==> config.mk <==
export PLATFORM = ihp-sg13g2
export DESIGN_NAME = seq_detect_mealy
export DESIGN_NICKNAME = d
export VERILOG_FILES = /design/src/rtl/seq_detect_pkg.sv /design/src/rtl/sat_counter.sv /design/src/rtl/seq_detect_mealy.sv
export SDC_FILE = /design/constraint.sdc
export NUM_CORES = 1
export LEC_CHECK = 0
export BUFFER_PORTS_ARGS = -buffer_cell sg13g2_buf_4
export CORE_ASPECT_RATIO = 0.6
export CORE_MARGIN = 20
export CORE_UTILIZATION = 30
export CTS_CLUSTER_SIZE = 7
export DETAILED_ROUTE_END_ITERATION = 10
export HOLD_SLACK_MARGIN = 0.03
export SLEW_MARGIN = 20
export SYNTH_ARGS = -nofsm -noshare
export SYNTH_HDL_FRONTEND = slang
export SYNTH_SLANG_ARGS = --single-unit
==> constraint.sdc <==
create_clock -name clk -period 1.6 [get_ports clk]
set_input_delay 0.16 -clock clk [delete_from_list [all_inputs] [get_ports clk]]
set_output_delay 0.16 -clock clk [all_outputs]
set_load 0.05 [all_outputs]
==> src/rtl/seq_detect_pkg.sv <==
// -----------------------------------------------------------------------------
// seq_detect_pkg
// Shared definitions for the serial sequence detector:
//   state_t     - FSM state encoding (IDLE=00, LOAD=01, RUN=10), also the value
//                 driven on the detector's 2-bit state output.
//   PAT_W_MIN/  - legal range for the pattern length parameter.
//   PAT_W_MAX
//   pat_w_legal - helper for range checks on a candidate pattern length.
// -----------------------------------------------------------------------------
package seq_detect_pkg;

  typedef enum logic [1:0] {
    ST_IDLE = 2'b00,
    ST_LOAD = 2'b01,
    ST_RUN  = 2'b10
  } state_t;

  localparam int PAT_W_MIN = 2;
  localparam int PAT_W_MAX = 8;

  function automatic bit pat_w_legal(input int w);
    return (w >= PAT_W_MIN) && (w <= PAT_W_MAX);
  endfunction

endpackage

==> src/rtl/sat_counter.sv <==
// -----------------------------------------------------------------------------
// sat_counter
// Up-counter that sticks at all-ones instead of wrapping.
// Ports:
//   clk   - clock
//   rst_n - synchronous active-low reset, clears the count
//   clr   - synchronous clear (wins over inc)
//   inc   - count up by one when not already saturated
//   cnt   - current count (WIDTH bits)
// -----------------------------------------------------------------------------
module sat_counter #(
  parameter int WIDTH = 8
) (
  input  logic             clk,
  input  logic             rst_n,
  input  logic             clr,
  input  logic             inc,
  output logic [WIDTH-1:0] cnt
);

  logic [WIDTH-1:0] cnt_reg;
  logic [WIDTH-1:0] cnt_next;

  always_comb begin
    cnt_next = cnt_reg;
    if (clr) begin
      cnt_next = '0;
    end else if (inc && (cnt_reg != '1)) begin
      cnt_next = cnt_reg + WIDTH'(1);
    end
  end

  always_ff @(posedge clk) begin
    if (!rst_n) begin
      cnt_reg <= '0;
    end else begin
      cnt_reg <= cnt_next;
    end
  end

  assign cnt = cnt_reg;

endmodule

==> src/rtl/seq_detect_mealy.sv <==
// -----------------------------------------------------------------------------
// seq_detect_mealy
// Run-time loadable serial pattern detector (Mealy). A PAT_W-bit pattern is
// shifted in MSB first while in LOAD, then the qualified input stream is
// compared against it in RUN. Overlapping or non-overlapping detection is
// chosen cycle by cycle with the overlap input. Matches since the last load
// are counted in a saturating counter.
//
// Parameters:
//   PAT_W - pattern length in bits (2..8)
//   CNT_W - width of the saturating match counter
//
// Ports:
//   clk        - clock
//   rst_n      - synchronous active-low reset
//   load_start - pulse: go to LOAD, clear history, fill, load count, counter
//   load_valid - qualifies load_bit while in LOAD
//   load_bit   - pattern bit, MSB first
//   in_valid   - qualifies in_bit while in RUN
//   in_bit     - serial data bit
//   overlap    - 1 = overlapping detection, 0 = non-overlapping
//   match      - match strobe, same cycle as the final pattern bit
//   match_cnt  - saturating match count since the last load
//   state      - IDLE=00, LOAD=01, RUN=10
//   pattern_q  - loaded pattern readback
//
// Build option:
//   SEQ_MATCH_REG_EN - when defined, match is registered: it asserts one cycle
//                      after the final bit and is glitch-free. match_cnt timing
//                      does not change.
// -----------------------------------------------------------------------------
module seq_detect_mealy
  import seq_detect_pkg::*;
#(
  parameter int PAT_W = 4,
  parameter int CNT_W = 8
) (
  input  logic             clk,
  input  logic             rst_n,
  input  logic             load_start,
  input  logic             load_valid,
  input  logic             load_bit,
  input  logic             in_valid,
  input  logic             in_bit,
  input  logic             overlap,
  output logic             match,
  output logic [CNT_W-1:0] match_cnt,
  output logic [1:0]       state,
  output logic [PAT_W-1:0] pattern_q
);

  // fill and load_cnt both range 0..PAT_W-1
  localparam int              CW       = $clog2(PAT_W);
  localparam logic [CW-1:0]   FILL_MAX = CW'(PAT_W - 1);

  state_t           state_reg,    state_next;
  logic [PAT_W-1:0] pattern_reg,  pattern_next;
  logic [PAT_W-2:0] hist_reg,     hist_next;
  logic [CW-1:0]    fill_reg,     fill_next;
  logic [CW-1:0]    load_cnt_reg, load_cnt_next;

  logic [PAT_W-1:0] window;
  logic             match_raw;

  // Most recent PAT_W-1 history bits with the current bit appended; its low
  // PAT_W-1 bits are also the next history value (covers PAT_W=2 as well).
  assign window = {hist_reg, in_bit};

  // fill==PAT_W-1 guarantees every window bit arrived since the last clear,
  // so stale or reset history can never produce a match.
  assign match_raw = (state_reg == ST_RUN) & in_valid & ~load_start &
                     (fill_reg == FILL_MAX) & (window == pattern_reg);

  always_comb begin
    state_next    = state_reg;
    pattern_next  = pattern_reg;
    hist_next     = hist_reg;
    fill_next     = fill_reg;
    load_cnt_next = load_cnt_reg;

    if (load_start) begin
      // Restart from any state; the old pattern stays visible until new
      // bits overwrite it.
      state_next    = ST_LOAD;
      hist_next     = '0;
      fill_next     = '0;
      load_cnt_next = '0;
    end else begin
      case (state_reg)
        ST_IDLE: begin
        end
        ST_LOAD: begin
          if (load_valid) begin
            pattern_next = {pattern_reg[PAT_W-2:0], load_bit};
            if (load_cnt_reg == FILL_MAX) begin
              load_cnt_next = '0;
              state_next    = ST_RUN;
            end else begin
              load_cnt_next = load_cnt_reg + CW'(1);
            end
          end
        end
        ST_RUN: begin
          if (in_valid) begin
            hist_next = window[PAT_W-2:0];
            if (match_raw && !overlap) begin
              // Non-overlapping: the next match needs PAT_W fresh bits.
              fill_next = '0;
            end else if (fill_reg != FILL_MAX) begin
              fill_next = fill_reg + CW'(1);
            end
          end
        end
        default: begin
          state_next = ST_IDLE;
        end
      endcase
    end
  end

  always_ff @(posedge clk) begin
    if (!rst_n) begin
      state_reg    <= ST_IDLE;
      pattern_reg  <= '0;
      hist_reg     <= '0;
      fill_reg     <= '0;
      load_cnt_reg <= '0;
    end else begin
      state_reg    <= state_next;
      pattern_reg  <= pattern_next;
      hist_reg     <= hist_next;
      fill_reg     <= fill_next;
      load_cnt_reg <= load_cnt_next;
    end
  end

  // Counter follows the raw match so its timing is the same in both builds.
  sat_counter #(
    .WIDTH (CNT_W)
  ) u_match_cnt (
    .clk   (clk),
    .rst_n (rst_n),
    .clr   (load_start),
    .inc   (match_raw),
    .cnt   (match_cnt)
  );

`ifdef SEQ_MATCH_REG_EN
  logic match_reg;

  always_ff @(posedge clk) begin
    if (!rst_n) begin
      match_reg <= 1'b0;
    end else begin
      match_reg <= match_raw;
    end
  end

  assign match = match_reg;
`else
  assign match = match_raw;
`endif

  assign state     = state_reg;
  assign pattern_q = pattern_reg;

endmodule

==> ihp-sg13g2_excerpts/config.mk <==
# From ihp-sg13g2/config.mk (excerpt)
# A value set with ?= is a default, which the design's own settings replace.
export DONT_USE_CELLS += \
sg13g2_lgcp_1 \
sg13g2_sighold \
sg13g2_slgcp_1 \
sg13g2_dfrbp_2
export IO_PLACER_V ?= Metal2
export IO_PLACER_H ?= Metal3
export CORE_MARGIN ?= 17.5
export PLACE_DENSITY ?= 0.65
export MIN_ROUTING_LAYER    ?= Metal2
export MAX_ROUTING_LAYER    ?= Metal5
==> ihp-sg13g2_excerpts/tech.lef <==
# From ihp-sg13g2/lef/sg13g2_tech.lef (excerpt)
LAYER Metal1
  TYPE ROUTING ;
  DIRECTION HORIZONTAL ;
  PITCH 0.42 ;
  WIDTH 0.16 ;
END Metal1
LAYER Metal2
  TYPE ROUTING ;
  DIRECTION VERTICAL ;
  PITCH 0.48 ;
  WIDTH 0.20 ;
END Metal2
LAYER Metal3
  TYPE ROUTING ;
  DIRECTION HORIZONTAL ;
  PITCH 0.42 ;
  WIDTH 0.20 ;
END Metal3
LAYER Metal4
  TYPE ROUTING ;
  DIRECTION VERTICAL ;
  PITCH 0.48 ;
  WIDTH 0.20 ;
END Metal4
LAYER Metal5
  TYPE ROUTING ;
  DIRECTION HORIZONTAL ;
  PITCH 0.42 ;
  WIDTH 0.20 ;
END Metal5
# From ihp-sg13g2/lef/sg13g2_stdcell.lef (excerpt)
SITE CoreSite
  CLASS CORE ;
  SIZE 0.48 BY 3.78 ;
END CoreSite
==> ihp-sg13g2_excerpts/setRC.tcl <==
# From ihp-sg13g2/setRC.tcl (excerpt)
# Resistance in kohm and capacitance in pF, per um of wire. Final timing uses extracted values instead.
set_layer_rc -layer Metal2 -resistance 2.53519E-03 -capacitance 1.69121E-04
set_layer_rc -layer Metal3 -resistance 1.54329E-03 -capacitance 1.82832E-04
set_layer_rc -layer Metal4 -resistance 6.31424E-04 -capacitance 1.66454E-04
set_layer_rc -layer Metal5 -resistance 6.84051E-04 -capacitance 8.57431E-05
set_wire_rc -signal -resistance 2.07259E-03 -capacitance 1.73072E-04
set_wire_rc -clock -resistance 2.48603E-03 -capacitance 1.44812E-04
==> ihp-sg13g2_excerpts/cells.lib <==
/* Excerpt of the cell library that the flow read, with its values unchanged. Cells: for some kinds
   of gate, the type with the most instances after synthesis of run 1. Some cells of the worst setup
   path after layout of run 1 are included. Some of that path's arcs have their delay table, in
   full. Everything else is left out. */
/* ihp-sg13g2/lib/sg13g2_stdcell_typ_1p20V_25C.lib */
library (sg13g2_stdcell_typ_1p20V_25C) {
  delay_model : table_lookup;
  capacitive_load_unit (1,pf);
  leakage_power_unit : "1pW";
  time_unit : "1ns";
  voltage_unit : "1V";
  input_threshold_pct_fall : 50;
  input_threshold_pct_rise : 50;
  nom_temperature : 25;
  nom_voltage : 1.2;
  output_threshold_pct_fall : 50;
  output_threshold_pct_rise : 50;
  slew_lower_threshold_pct_fall : 20;
  slew_lower_threshold_pct_rise : 20;
  slew_upper_threshold_pct_fall : 80;
  slew_upper_threshold_pct_rise : 80;
  operating_conditions (sg13g2_stdcell_typ_1p20V_25C) {
    process : 1;
    temperature : 25;
    voltage : 1.2;
  }
  lu_table_template (TIMING_DELAY_7x7ds1) {
    variable_1 : input_net_transition;
    variable_2 : total_output_net_capacitance;
  }
  cell (sg13g2_a21oi_1) {
    area : 9.072;
    cell_leakage_power : 114.477;
    pin (Y) {
      direction : "output";
      function : "!((A1*A2)+B1)";
    }
    pin (A1) {
      direction : "input";
      capacitance : 0.00301392;
      rise_capacitance : 0.00298592;
      fall_capacitance : 0.00304192;
    }
    pin (A2) {
      direction : "input";
      capacitance : 0.00304949;
      rise_capacitance : 0.00309582;
      fall_capacitance : 0.00300316;
    }
    pin (B1) {
      direction : "input";
      capacitance : 0.00287829;
      rise_capacitance : 0.0029488;
      fall_capacitance : 0.00280779;
    }
  }
  cell (sg13g2_and2_1) {
    area : 9.072;
    cell_leakage_power : 137.61;
    pin (X) {
      direction : "output";
      function : "(A*B)";
    }
    pin (A) {
      direction : "input";
      capacitance : 0.00254256;
      rise_capacitance : 0.00254437;
      fall_capacitance : 0.00254074;
    }
    pin (B) {
      direction : "input";
      capacitance : 0.00253612;
      rise_capacitance : 0.0025895;
      fall_capacitance : 0.00248274;
    }
  }
  cell (sg13g2_dfrbpq_1) {
    area : 48.9888;
    cell_leakage_power : 510.516;
    pin (Q) {
      direction : "output";
      function : "IQ";
    }
    pin (CLK) {
      direction : "input";
      capacitance : 0.00276968;
      rise_capacitance : 0.00296935;
      fall_capacitance : 0.00253673;
    }
    pin (D) {
      direction : "input";
      capacitance : 0.00141962;
      rise_capacitance : 0.00140953;
      fall_capacitance : 0.00142972;
    }
    pin (RESET_B) {
      direction : "input";
      capacitance : 0.00508666;
      rise_capacitance : 0.00509659;
      fall_capacitance : 0.00507838;
    }
    ff (IQ,IQN) {
      clear : "RESET_B'";
      clocked_on : "CLK";
      next_state : "D";
    }
  }
  cell (sg13g2_mux2_1) {
    area : 18.144;
    cell_leakage_power : 246.339;
    pin (X) {
      direction : "output";
      function : "(!S*A0)+(S*A1)";
    }
    pin (A0) {
      direction : "input";
      capacitance : 0.00278055;
      rise_capacitance : 0.00282301;
      fall_capacitance : 0.00273808;
    }
    pin (A1) {
      direction : "input";
      capacitance : 0.00288461;
      rise_capacitance : 0.0029269;
      fall_capacitance : 0.00284232;
    }
    pin (S) {
      direction : "input";
      capacitance : 0.00505031;
      rise_capacitance : 0.00509659;
      fall_capacitance : 0.00500403;
    }
  }
  cell (sg13g2_nand3b_1) {
    area : 12.7008;
    pin (Y) {
      direction : "output";
      function : "!(!A_N*B*C)";
      timing () {
        related_pin : "C";
        timing_sense : negative_unate;
        timing_type : combinational;
        cell_fall (TIMING_DELAY_7x7ds1) {
          index_1 ("0.0186, 0.0966, 0.174, 0.3294, 0.6408, 1.263, 2.5074");
          index_2 ("0.001, 0.0234, 0.039, 0.0648, 0.108, 0.18, 0.3");
          values ( \
            "0.0602347, 0.196311, 0.289526, 0.443685, 0.701302, 1.13078, 1.84671", \
            "0.0852217, 0.226951, 0.320666, 0.475036, 0.733121, 1.16292, 1.87931", \
            "0.10193, 0.253028, 0.347963, 0.502714, 0.761096, 1.19073, 1.90678", \
            "0.125252, 0.297875, 0.3982, 0.556315, 0.81563, 1.24579, 1.96327", \
            "0.156048, 0.372453, 0.48493, 0.655241, 0.923731, 1.35708, 2.07363", \
            "0.194118, 0.488339, 0.623842, 0.820704, 1.115, 1.57035, 2.29791", \
            "0.252543, 0.653643, 0.835225, 1.07949, 1.42691, 1.93549, 2.71271" \
          );
        }
      }
    }
    pin (A_N) {
      direction : "input";
      capacitance : 0.00222256;
      rise_capacitance : 0.00225252;
      fall_capacitance : 0.00219259;
    }
    pin (B) {
      direction : "input";
      capacitance : 0.00297309;
      rise_capacitance : 0.00307879;
      fall_capacitance : 0.00286738;
    }
    pin (C) {
      direction : "input";
      capacitance : 0.00298984;
      rise_capacitance : 0.00311115;
      fall_capacitance : 0.00286853;
    }
  }
  cell (sg13g2_or3_1) {
    area : 12.7008;
    pin (X) {
      direction : "output";
      function : "(A+B+C)";
      timing () {
        related_pin : "C";
        timing_sense : positive_unate;
        timing_type : combinational;
        cell_fall (TIMING_DELAY_7x7ds1) {
          index_1 ("0.0186, 0.0966, 0.174, 0.3294, 0.6408, 1.263, 2.5074");
          index_2 ("0.001, 0.0234, 0.039, 0.0648, 0.108, 0.18, 0.3");
          values ( \
            "0.11264, 0.18736, 0.225768, 0.284654, 0.381402, 0.541525, 0.807811", \
            "0.141305, 0.216676, 0.254781, 0.314059, 0.410709, 0.570823, 0.837259", \
            "0.164365, 0.241043, 0.27962, 0.339115, 0.436031, 0.596188, 0.862563", \
            "0.199386, 0.278259, 0.316905, 0.37684, 0.474305, 0.634851, 0.901166", \
            "0.247848, 0.333104, 0.372336, 0.432446, 0.529649, 0.690653, 0.957826", \
            "0.310212, 0.407046, 0.448191, 0.509213, 0.606431, 0.766258, 1.0334", \
            "0.393843, 0.510343, 0.555991, 0.619816, 0.718433, 0.879112, 1.14576" \
          );
        }
      }
    }
    pin (A) {
      direction : "input";
      capacitance : 0.00259423;
      rise_capacitance : 0.00260481;
      fall_capacitance : 0.00258366;
    }
    pin (B) {
      direction : "input";
      capacitance : 0.00252763;
      rise_capacitance : 0.00256438;
      fall_capacitance : 0.00249088;
    }
    pin (C) {
      direction : "input";
      capacitance : 0.00240308;
      rise_capacitance : 0.00249939;
      fall_capacitance : 0.00230678;
    }
  }
}
* Use of the excerpt's cells after synthesis of run 1
** Instances and area
- dfrbpq_1 :: count 21, area 1028.8 um^2
- a21oi_1 :: count 9, area 81.6 um^2
- and2_1 :: count 9, area 81.6 um^2
- mux2_1 :: count 8, area 145.2 um^2
- or3_1 :: count 4, area 50.8 um^2
- nand3b_1 :: count 3, area 38.1 um^2
- types not in the excerpt (18) :: count 52, area 520.7 um^2
- total :: count 106, area 1946.9 um^2

* Slew, load and delay along the final worst setup path of run 1
Loads are pin plus wire capacitance. Wire resistance can move a delay away from a plain table lookup.
** Launch
- Kind :: register to register
- Launch clock arrival :: 0.1890 ns
** Arcs
- dfrbpq_1 :: arc CLK -> Q, edge in and out rise -> rise, wire delay to the input 0.0000 ns, input slew 0.0416 ns, load capacitance 0.0159 pF, cell delay 0.2109 ns
- nand3b_1 :: arc B -> Y, edge in and out rise -> fall, wire delay to the input 0.0002 ns, input slew 0.0728 ns, load capacitance 0.0149 pF, cell delay 0.1618 ns
- nor4_2 :: arc B -> Y, edge in and out fall -> rise, wire delay to the input 0.0003 ns, input slew 0.1470 ns, load capacitance 0.0139 pF, cell delay 0.2209 ns
- nand3b_1 :: arc C -> Y, edge in and out rise -> fall, wire delay to the input 0.0001 ns, input slew 0.1759 ns, load capacitance 0.0146 pF, cell delay 0.1937 ns
- buf_1 :: arc A -> X, edge in and out fall -> fall, wire delay to the input 0.0002 ns, input slew 0.1504 ns, load capacitance 0.0355 pF, cell delay 0.1839 ns
- or3_1 :: arc C -> X, edge in and out fall -> fall, wire delay to the input 0.0003 ns, input slew 0.1160 ns, load capacitance 0.0068 pF, cell delay 0.1666 ns
- a21oi_1 :: arc A2 -> Y, edge in and out fall -> rise, wire delay to the input 0.0001 ns, input slew 0.0449 ns, load capacitance 0.0030 pF, cell delay 0.0763 ns
** End of the path
- Arrival time :: 1.4041 ns
- Data required time :: 1.6689 ns
- Path slack :: 0.2648 ns

==> results_dict.tcl, run 1 <==
set metrics [dict create \
    status "finished, final reports clean" \
    grt_overflow 0 \
    tap_cells 0 \
    ys_seq_elements 21 \
    grt_util_all_layers 0.0368 \
    dr.pass1.iters 4 \
    synthTopCellsByArea "dfrbpq_1 53%, mux2_1 7.5%, xor2_1 4.5%" \
    required_ns 1.67 \
    avgSynthCellArea_um2 18.4 \
    drv_fanout 0 \
    drtIter0Drc 39 \
    crit_arrival_ns 1.40 \
    fmax_mhz 749 \
    post_cts_resized 0 \
    ios 23 \
    synth_commonest_cells "21 x dfrbpq_1, 9 x a21oi_1, 9 x and2_1" \
    clk_path_buf_depth 2 \
    clockRootBuffer "buf_4" \
    antenna_cells 0 \
    largest_reg_flops 8 \
    num_rows 15 \
    final-setup-viol-count 0 \
    tightestPinTransition_ns 0.232 \
    synthFlopType "dfrbpq_1" \
    hold_viol 0 \
    path_clk_slew_ns 0.05 \
    min_period_ns 1.34 \
    final.setup.tns_ns 0 \
    start_util 0.331 \
    h-tree-depth 2 \
    grt_pass1_wl_um 5900 \
    drtAntennaViolNets 0 \
    dp_hpwl_um 2900 \
    via_per_inst 5.44 \
    start_kind "flip-flop" \
    grt_pass1_vias 903 \
    hp-start "rst_n" \
    r2r_start "state[1]" \
    crit_path_start "state[1]" \
    place_congestion 0.518 \
    antenna_found_initial 0 \
    die_y_um 102 \
    worst-path-max-fanout 8 \
    crit_path_end_kind "flip-flop" \
    leakage_uw 0.223 \
    drive_above_1_share 0.191 \
    area_growth_pct 28.1 \
    via_count 854 \
    slew_violations 0 \
    powerDensity_nw_per_um2 402 \
    synthCells 106 \
    peakVddDrop_uv 2480 \
    die_w_um 144 \
    clock_skew_ns 0.00440 \
    yosysMostFrequentCell "dfrbpq_1" \
    clkSinkCount 21 \
    hold_path_class "in2reg" \
    slew_headroom 0.907 \
    rsz0062_at_grt "no" \
    synth_top_area_share 0.528 \
    max_cap_violations 0 \
    cts_setup_buffers 0 \
    syn_area_um2 1950 \
    portBuffers 22 \
    coreArea_um2 5880 \
    cts_hold_buffers 0 \
    yosys_warnings 1 \
    totalWireLength_um 3590 \
    power.total_uw 1000 \
    clock_latency_ns 0.19 \
    layout.nets 164 \
    period_share 0.834 \
    dieArea_um2 14700 \
    cts_made_buffers 5 \
    path_class "reg2reg" \
    cts_tree "done" \
    drt_drc_violations_left 0 \
    yosysUniqueCellTypes 24 \
    synth_top_cell_by_area "dfrbpq_1" \
    synth_seq_area_share 0.528 \
    grt_max_degree 9 \
    wl_per_cell_um 22.8 \
]
## report_power, final
| part | internal [µW] | total [µW] | switching, µW |
|---|---|---|---|
| logic | 19.6 | 43.6 | 24.0 |
| registers | 711 | 713 | 2.05 |
| clock network | 121 | 245 | 124 |
| total | 852 | 1000 | 150 |
## worst max-delay path: stages (launching register included)
cell	delay, ns
dfrbpq_1	0.21
nand3b_1	0.16
nor4_2	0.22
nand3b_1	0.19
buf_1	0.18
or3_1	0.17
a21oi_1	0.08
## logic make-up after synthesis
| logic type | count (synthesis) | share of synthesized area |
|---|---|---|
| AO/OA/AOI/OAI | 15 | 0.0718 |
| multiplexers | 8 | 0.0746 |
| XOR/XNOR | 7 | 0.0522 |
| buffers and inverters | 7 | 0.0298 |
| other | 1 | 0.00373 |
| flip-flops | 21 | 0.528 |
| AND/OR/NAND/NOR | 47 | 0.240 |
## path summary, 6_finish.rpt
check	endpoint	slack, ns	cells after the start
worst min-delay path	pattern_q[3]	0.13	2
worst max register to register	u_match_cnt.cnt[2]	0.26	6
worst max-delay path	u_match_cnt.cnt[2]	0.26	6
worst min register to register	fill_reg[0]	0.32	2
## layout make-up
cell class	count	area, µm²
repair buffers	26	348
fillers	368	3390
tie cells	21	152
flip-flops and latches	21	1030
multi-input cells	77	853
clock inverters	3	16.3
inverters	4	21.8
clock buffers	5	72.6
## per-layer routing
layer | global-route usage | up-vias | wire length (µm)
Metal4 | 0.000944 | 0 | 118
Metal1 | - | 458 | -
Metal5 | 0 | - | 0
Metal2 | 0.0849 | 374 | 1680
Metal3 | 0.0638 | 22 | 1790
## layout by cell type (no fill, tap or decap), types with 5 or more instances in the layout
| master | instances |
|---|---|
| xor2_1 | 6 |
| mux2_1 | 8 |
| tiehi | 21 |
| and2_1 | 9 |
| o21ai_1 | 5 |
| dfrbpq_1 | 21 |
| inv_1 | 7 |
| buf_4 | 27 |
| nand2_1 | 5 |
| nor2_1 | 7 |
| a21oi_1 | 9 |
## metrics by stage
stage	hold WS [ns]	worst slack [ns]	utilization	cell area, µm²	instances
global route	0.128	0.121	0.424	2490	157
CTS	0.129	0.262	0.424	2490	157
global placement	0.306	0.332	0.409	2400	149
detailed placement	0.320	0.259	0.409	2400	149
finish	0.135	0.265	0.424	2490	157
floorplan	0.247	0.237	-	2090	126
No activity file was read; power rests on OpenSTA's default activity.
==> run 2: changes to the inputs <==
--- a/config.mk
+++ b/config.mk
@@ -5,6 +5,7 @@
 export SDC_FILE = /design/constraint.sdc
 export NUM_CORES = 1
 export LEC_CHECK = 0
+export ABC_AREA = 1
 export BUFFER_PORTS_ARGS = -buffer_cell sg13g2_buf_4
 export CORE_ASPECT_RATIO = 0.6
 export CORE_MARGIN = 20
==> constraint.sdc (replaced) <==
create_clock -name clk -period 1.16 [get_ports clk]
set_input_delay 0.116 -clock clk [delete_from_list [all_inputs] [get_ports clk]]
set_output_delay 0.116 -clock clk [all_outputs]
set_load 0.05 [all_outputs]
==> run 2 against run 1 <==
Compared with the run above:
- routed wire length is 0.81% lower
- worst hold slack worse by 0.050 ns
- via count is 10% higher
==> results_dict.tcl, run 2 <==
set metrics [dict create \
    status "finished, final reports clean" \
    synthCells 135 \
    die_w_um 145 \
    clock_latency_ns 0.20 \
    area_growth_pct 31.3 \
    worst-path-max-fanout 6 \
    wl_per_cell_um 18.5 \
    dr.pass1.iters 3 \
    start_util 0.314 \
    ys_seq_elements 21 \
    placed_cells 181 \
    avgSynthCellArea_um2 14.8 \
    tightestPinTransition_ns 0.223 \
    synthFlopType "dfrbpq_1" \
    syn_area_um2 2000 \
    leakage_uw 0.243 \
    rsz0062_at_grt "no" \
    max_cap_violations 0 \
    slew_violations 0 \
    synth_top_cell_by_area "dfrbpq_1" \
    crit_buf_inv 2 \
    drtAntennaViolNets 0 \
    cts_made_buffers 5 \
    place_congestion 0.489 \
    layout.nets 199 \
    yosysUniqueCellTypes 21 \
    yosysMostFrequentCell "dfrbpq_1" \
    dieArea_um2 15000 \
    path_clk_slew_ns 0.04 \
    clock_skew_ns 0.00296 \
    clk_path_buf_depth 2 \
    drt_drc_violations_left 0 \
    grt_max_degree 9 \
    min_period_ns 1.08 \
    h-tree-depth 2 \
    coreArea_um2 6360 \
    peakVddDrop_uv 3360 \
    clockRootBuffer "buf_4" \
    start_kind "flip-flop" \
    slew_headroom 0.911 \
    antenna_cells 0 \
    slowest_delay_ns 0.21 \
    powerDensity_nw_per_um2 541 \
    fin_cells 192 \
    synth_commonest_cells "21 x dfrbpq_1, 19 x inv_1, 17 x a21oi_1" \
    synth_seq_area_share 0.515 \
    hold_path_class "in2reg" \
    grt_util_all_layers 0.0367 \
    grt_pass1_vias 1058 \
    die_y_um 103 \
    worstPathCellList "nand2_1 > nor2_1 > nand2_1 > nor2_2 > nand2_2 > inv_4 > buf_4" \
    period_share 0.930 \
    grt_pass1_wl_um 6040 \
    via_per_inst 4.90 \
    antenna_found_initial 0 \
    wl_metal4_um 11 \
    via_count 940 \
    final-setup-viol-count 0 \
    cts_tree "done" \
    cp_slowest_cell "dfrbpq_1" \
    ios 23 \
    required_ns 1.04 \
    cpLargestDelayFamily "simple AND/OR/NAND/NOR gates" \
    drv_fanout 0 \
    totalWireLength_um 3560 \
    yosys_warnings 1 \
    tap_cells 0 \
    crit_arrival_ns 0.96 \
    clkSinkCount 21 \
    layout_commonest_cell "buf_4" \
    grt_overflow 0 \
    path_class "reg2out" \
    cpMostUsedCell "nand2_1" \
    dp_hpwl_um 2850 \
    portBuffers 22 \
    synth_top_area_share 0.515 \
    synthTopCellsByArea "dfrbpq_1 52%, a21oi_1 7.7%, nand2_1 5.5%" \
    mostFrequentLayoutCells "27 x buf_4, 22 x inv_1, 21 x tiehi" \
    wl_metal3_um 1860 \
    fmax_mhz 927 \
    crit_path_end_kind "primary output" \
    num_rows 16 \
    wl_metal2_um 1690 \
    drtIter0Drc 53 \
    final.setup.tns_ns 0 \
    largest_reg_flops 8 \
    drive_above_1_share 0.255 \
    hold_viol 0 \
]
run 2: cell types whose count changed after synthesis, moves of 4 or more:
cell | before | now
nor2_2 | 0 | 4
xor2_1 | 6 | 2
nand2_1 | 5 | 15
and2_1 | 9 | 0
nor2_1 | 7 | 15
nand2_2 | 0 | 7
mux2_1 | 8 | 0
a21oi_1 | 9 | 17
o21ai_1 | 5 | 12
inv_1 | 4 | 19
or3_1 | 4 | 0
run 2: cell families (layout without fill, tap and decap cells):
group                     count (synthesis)  count (layout)  share of synthesized area
AOI/OAI and AO/OA                        29              29                      0.132
DFF                                      21              21                      0.515
and+or+nand+nor                          59              59                      0.261
xor gates and xnor gates                  3               3                     0.0218
buffers and inverters                    22              59                     0.0664
other                                     1              21                    0.00364
run 2: final cells by class:
class	instances	area, µm²
clock buffer	5	72.6
clock inverter	3	16.3
fill	411	3740
inverter	22	132
multi-input combinational	91	842
sequential	21	1030
tie	21	152
timing repair buffer	29	370
run 2: path summary, 6_finish.rpt:
| path | startpoint | endpoint | slack (ns) | cells after the start |
|---|---|---|---|---|
| setup / recovery | fill_reg[1] | match | 0.08 | 7 |
| hold / removal | rst_n | pattern_q[0] | 0.08 | 3 |
| setup reg to reg | u_match_cnt.cnt[1] | u_match_cnt.cnt[4] | 0.14 | 10 |
| hold reg to reg | fill_reg[0] | fill_reg[0] | 0.30 | 1 |
run 2: per-layer routing:
layer | up-vias | share of wire | track usage
Metal5 | - | 0 | 0
Metal4 | 0 | 0.0031 | 0
Metal3 | 4 | 0.52 | 0.0681
Metal1 | 539 | - | -
Metal2 | 397 | 0.47 | 0.0799
run 2: where the power goes:
group	internal [µW]	switching, µW	total, µW
Clock	167	170	337
Combinational	33.5	52.5	85.9
Sequential	988	5.23	994
Total	1190	228	1420
run 2: worst register-to-register path: cells and delay by family, from the launching register on:
family	cells	stage delay, ns
and+or+nand+nor	8	0.58
AOI/OAI and AO/OA	1	0.06
buffers and inverters	1	0.05
DFF	1	0.19
run 2: what timing repair did:
item                       in CTS  in global routing
cloned                          0                  0
hold buffers                    0                  0
setup endpoints to repair       1                  2
pin swaps                       0                  1
resized for setup               0                  4
setup buffers                   2                  1
run 2: metrics by stage:
stage	cell area, µm²	hold WS, ns	total power (µW)	util	setup slack, ns
2_1_floorplan	2140	0.203	1050	-	0.00516
3_3_place_gp	2490	0.288	1090	0.392	0.0646
3_5_place_dp	2490	0.291	1090	0.392	0.0713
4_1_cts	2590	0.0780	1430	0.408	0.0551
5_1_grt	2620	0.0833	1470	0.412	0.00192
6_report	2620	0.0849	1420	0.412	0.0816
==> run 3: changes to the inputs <==
--- a/config.mk
+++ b/config.mk
@@ -5,14 +5,15 @@
 export SDC_FILE = /design/constraint.sdc
 export NUM_CORES = 1
 export LEC_CHECK = 0
-export ABC_AREA = 1
 export BUFFER_PORTS_ARGS = -buffer_cell sg13g2_buf_4
+export CAP_MARGIN = 40
 export CORE_ASPECT_RATIO = 0.6
 export CORE_MARGIN = 20
 export CORE_UTILIZATION = 30
 export CTS_CLUSTER_SIZE = 7
 export DETAILED_ROUTE_END_ITERATION = 10
 export HOLD_SLACK_MARGIN = 0.03
+export PLACE_DENSITY = 0.53
 export SLEW_MARGIN = 20
 export SYNTH_ARGS = -nofsm -noshare
 export SYNTH_HDL_FRONTEND = slang
==> run 3 against run 2 <==
Compared with the run above:
- the run now ends with setup timing unresolved
- final area fell by 0.35%
- routed wire length rose by 2.9%
- setup slack got worse by 0.11 ns
- critical endpoint is now u_match_cnt.cnt[1]
- count of clock-buffer cells in the layout did not move
- cell count fell by 13%
- combinational power fell by 25%
- sequential share of layout area rose by 0.35 points
- first-iteration DRC count fell by 17%
- total power fell by 1.9%
- largest cell class unchanged
- clock skew barely moved
==> results_dict.tcl, run 3 (synthesis gave the netlist of run 1 again) <==
set metrics [dict create \
    multiInputGateArea_um2 864 \
    cts_hold_buffers 0 \
    path_class "reg2reg" \
    dr.pass1.iters 3 \
    hold_path_class "in2reg" \
    grt_max_degree 8 \
    die_w_um 144 \
    rsz0062_at_grt "yes" \
    crit_arrival_ns 1.25 \
    hold_viol 0 \
    peakVddDrop_uv 3290 \
    totalWireLength_um 3660 \
    dp_hpwl_um 2880 \
    required_ns 1.23 \
    clkSinkCount 21 \
    layout_commonest_cell "buf_4" \
    mostFrequentLayoutCells "26 x buf_4, 21 x tiehi, 15 x dfrbpq_1" \
    layout.nets 175 \
    power.total_uw 1390 \
    max_cap_violations 0 \
    grt_util_all_layers 0.0366 \
    wl_metal2_um 1870 \
    grtUsagemetal3 0.0636 \
    grt_pass1_wl_um 5810 \
    cts_made_buffers 5 \
    slew_violations 0 \
    slew_headroom 0.918 \
    fill_cells 362 \
    status "finished, violations left" \
    drtIter0Drc 44 \
    clock_skew_ns 0.00262 \
    largest_reg_flops 8 \
    grtUsagemetal2 0.0852 \
    die_y_um 102 \
    h-tree-depth 2 \
    drt_drc_violations_left 0 \
    drv_fanout 0 \
    wl_metal3_um 1790 \
    place_area_um2 2460 \
    violations "setup timing" \
    slowest_delay_ns 0.19 \
    tap_cells 0 \
    grt_overflow 0 \
    fin_cells 168 \
    path_clk_slew_ns 0.04 \
    cpMostUsedCell "nand3b_1" \
    start_kind "flip-flop" \
    area_growth_pct 34.1 \
    final_cell_area_um2 2610 \
    via_count 852 \
    antenna_found_initial 0 \
    start_util 0.331 \
    final.setup.tns_ns -0.0702 \
    num_rows 15 \
    wl_metal4_um 0 \
    r2r_cells 6 \
    dieArea_um2 14700 \
    wl_per_cell_um 21.8 \
    cts_tree "done" \
    leakage_uw 0.217 \
    ios 23 \
    worst-path-max-fanout 5 \
    grt_busiest_layer "Metal2" \
    crit_path_end_kind "flip-flop" \
    portBuffers 22 \
    cp_slowest_cell "dfrbpq_2" \
    fin_hold_ws_ns 0.0933 \
    drive_above_1_share 0.256 \
    coreArea_um2 5880 \
    place_congestion 0.507 \
    grt_use_metal4 0 \
    fin_ws_ns -0.0252 \
    clockRootBuffer "buf_4" \
    grt_pass1_vias 923 \
    antenna_cells 0 \
    clock_latency_ns 0.19 \
    via_per_inst 5.07 \
    seqCellArea_um2 1040 \
    fmax_mhz 844 \
    drtAntennaViolNets 0 \
    placed_cells 155 \
    whs_path_depth 2 \
    clk_path_buf_depth 2 \
    period_share 1.02 \
    powerDensity_nw_per_um2 533 \
    min_period_ns 1.19 \
    final-setup-viol-count 5 \
    tightestPinTransition_ns 0.207 \
    worstPathCellList "nand3b_1 > nor4_2 > nand3b_1 > buf_2 > or3_1 > a21oi_2" \
]
run 3: metrics by stage:
| step | utilization | setup WS (ns) |
|---|---|---|
| global placement | 0.419 | 0.0632 |
| floorplan | - | -0.0244 |
| detailed placement | 0.419 | -0.0297 |
| global route | 0.444 | -0.104 |
| CTS | 0.441 | -0.0238 |
| finish | 0.444 | -0.0252 |
run 3: what timing repair did:
action,4_1_cts,5_1_grt
resized for setup,3,4
endpoints found under the setup margin,5,13
pin swaps,4,3
setup buffers,4,1
run 3: path summary, 6_finish.rpt:
kind / endpoint / from / slack, ns
worst max register to register: u_match_cnt.cnt[1] / state[0] / -0.03
worst max-delay path: u_match_cnt.cnt[1] / state[0] / -0.03
worst min register to register: u_match_cnt.cnt[3] / u_match_cnt.cnt[3] / 0.33
worst min-delay path: pattern_q[3] / rst_n / 0.09
run 3: worst max-delay path, delay by kind of cell (launching register included):
kind | cells | cell delay (ns)
flip-flops | 1 | 0.19
AO/OA/AOI/OAI | 1 | 0.07
buffers and inverters | 1 | 0.14
AND/OR/NAND/NOR | 4 | 0.67
run 3: power breakdown:
| group | switching [µW] | internal [µW] |
|---|---|---|
| logic | 35.4 | 29.3 |
| registers | 1.74 | 983 |
| clock network | 174 | 167 |
run 3: metal layers:
layer | part of all wire | vias to the layer above
Metal5 | 0 | -
Metal4 | 0 | 0
Metal3 | 0.49 | 0
Metal2 | 0.51 | 373
Metal1 | - | 479
run 3: cell type report:
class / instances / share of cell area
inverter: 4 / 0.00834
multi-input combinational: 77 / 0.331
clock inverter: 3 / 0.00625
sequential: 21 / 0.398
clock buffer: 5 / 0.0278
timing repair buffer: 37 / 0.170
tie: 21 / 0.0584
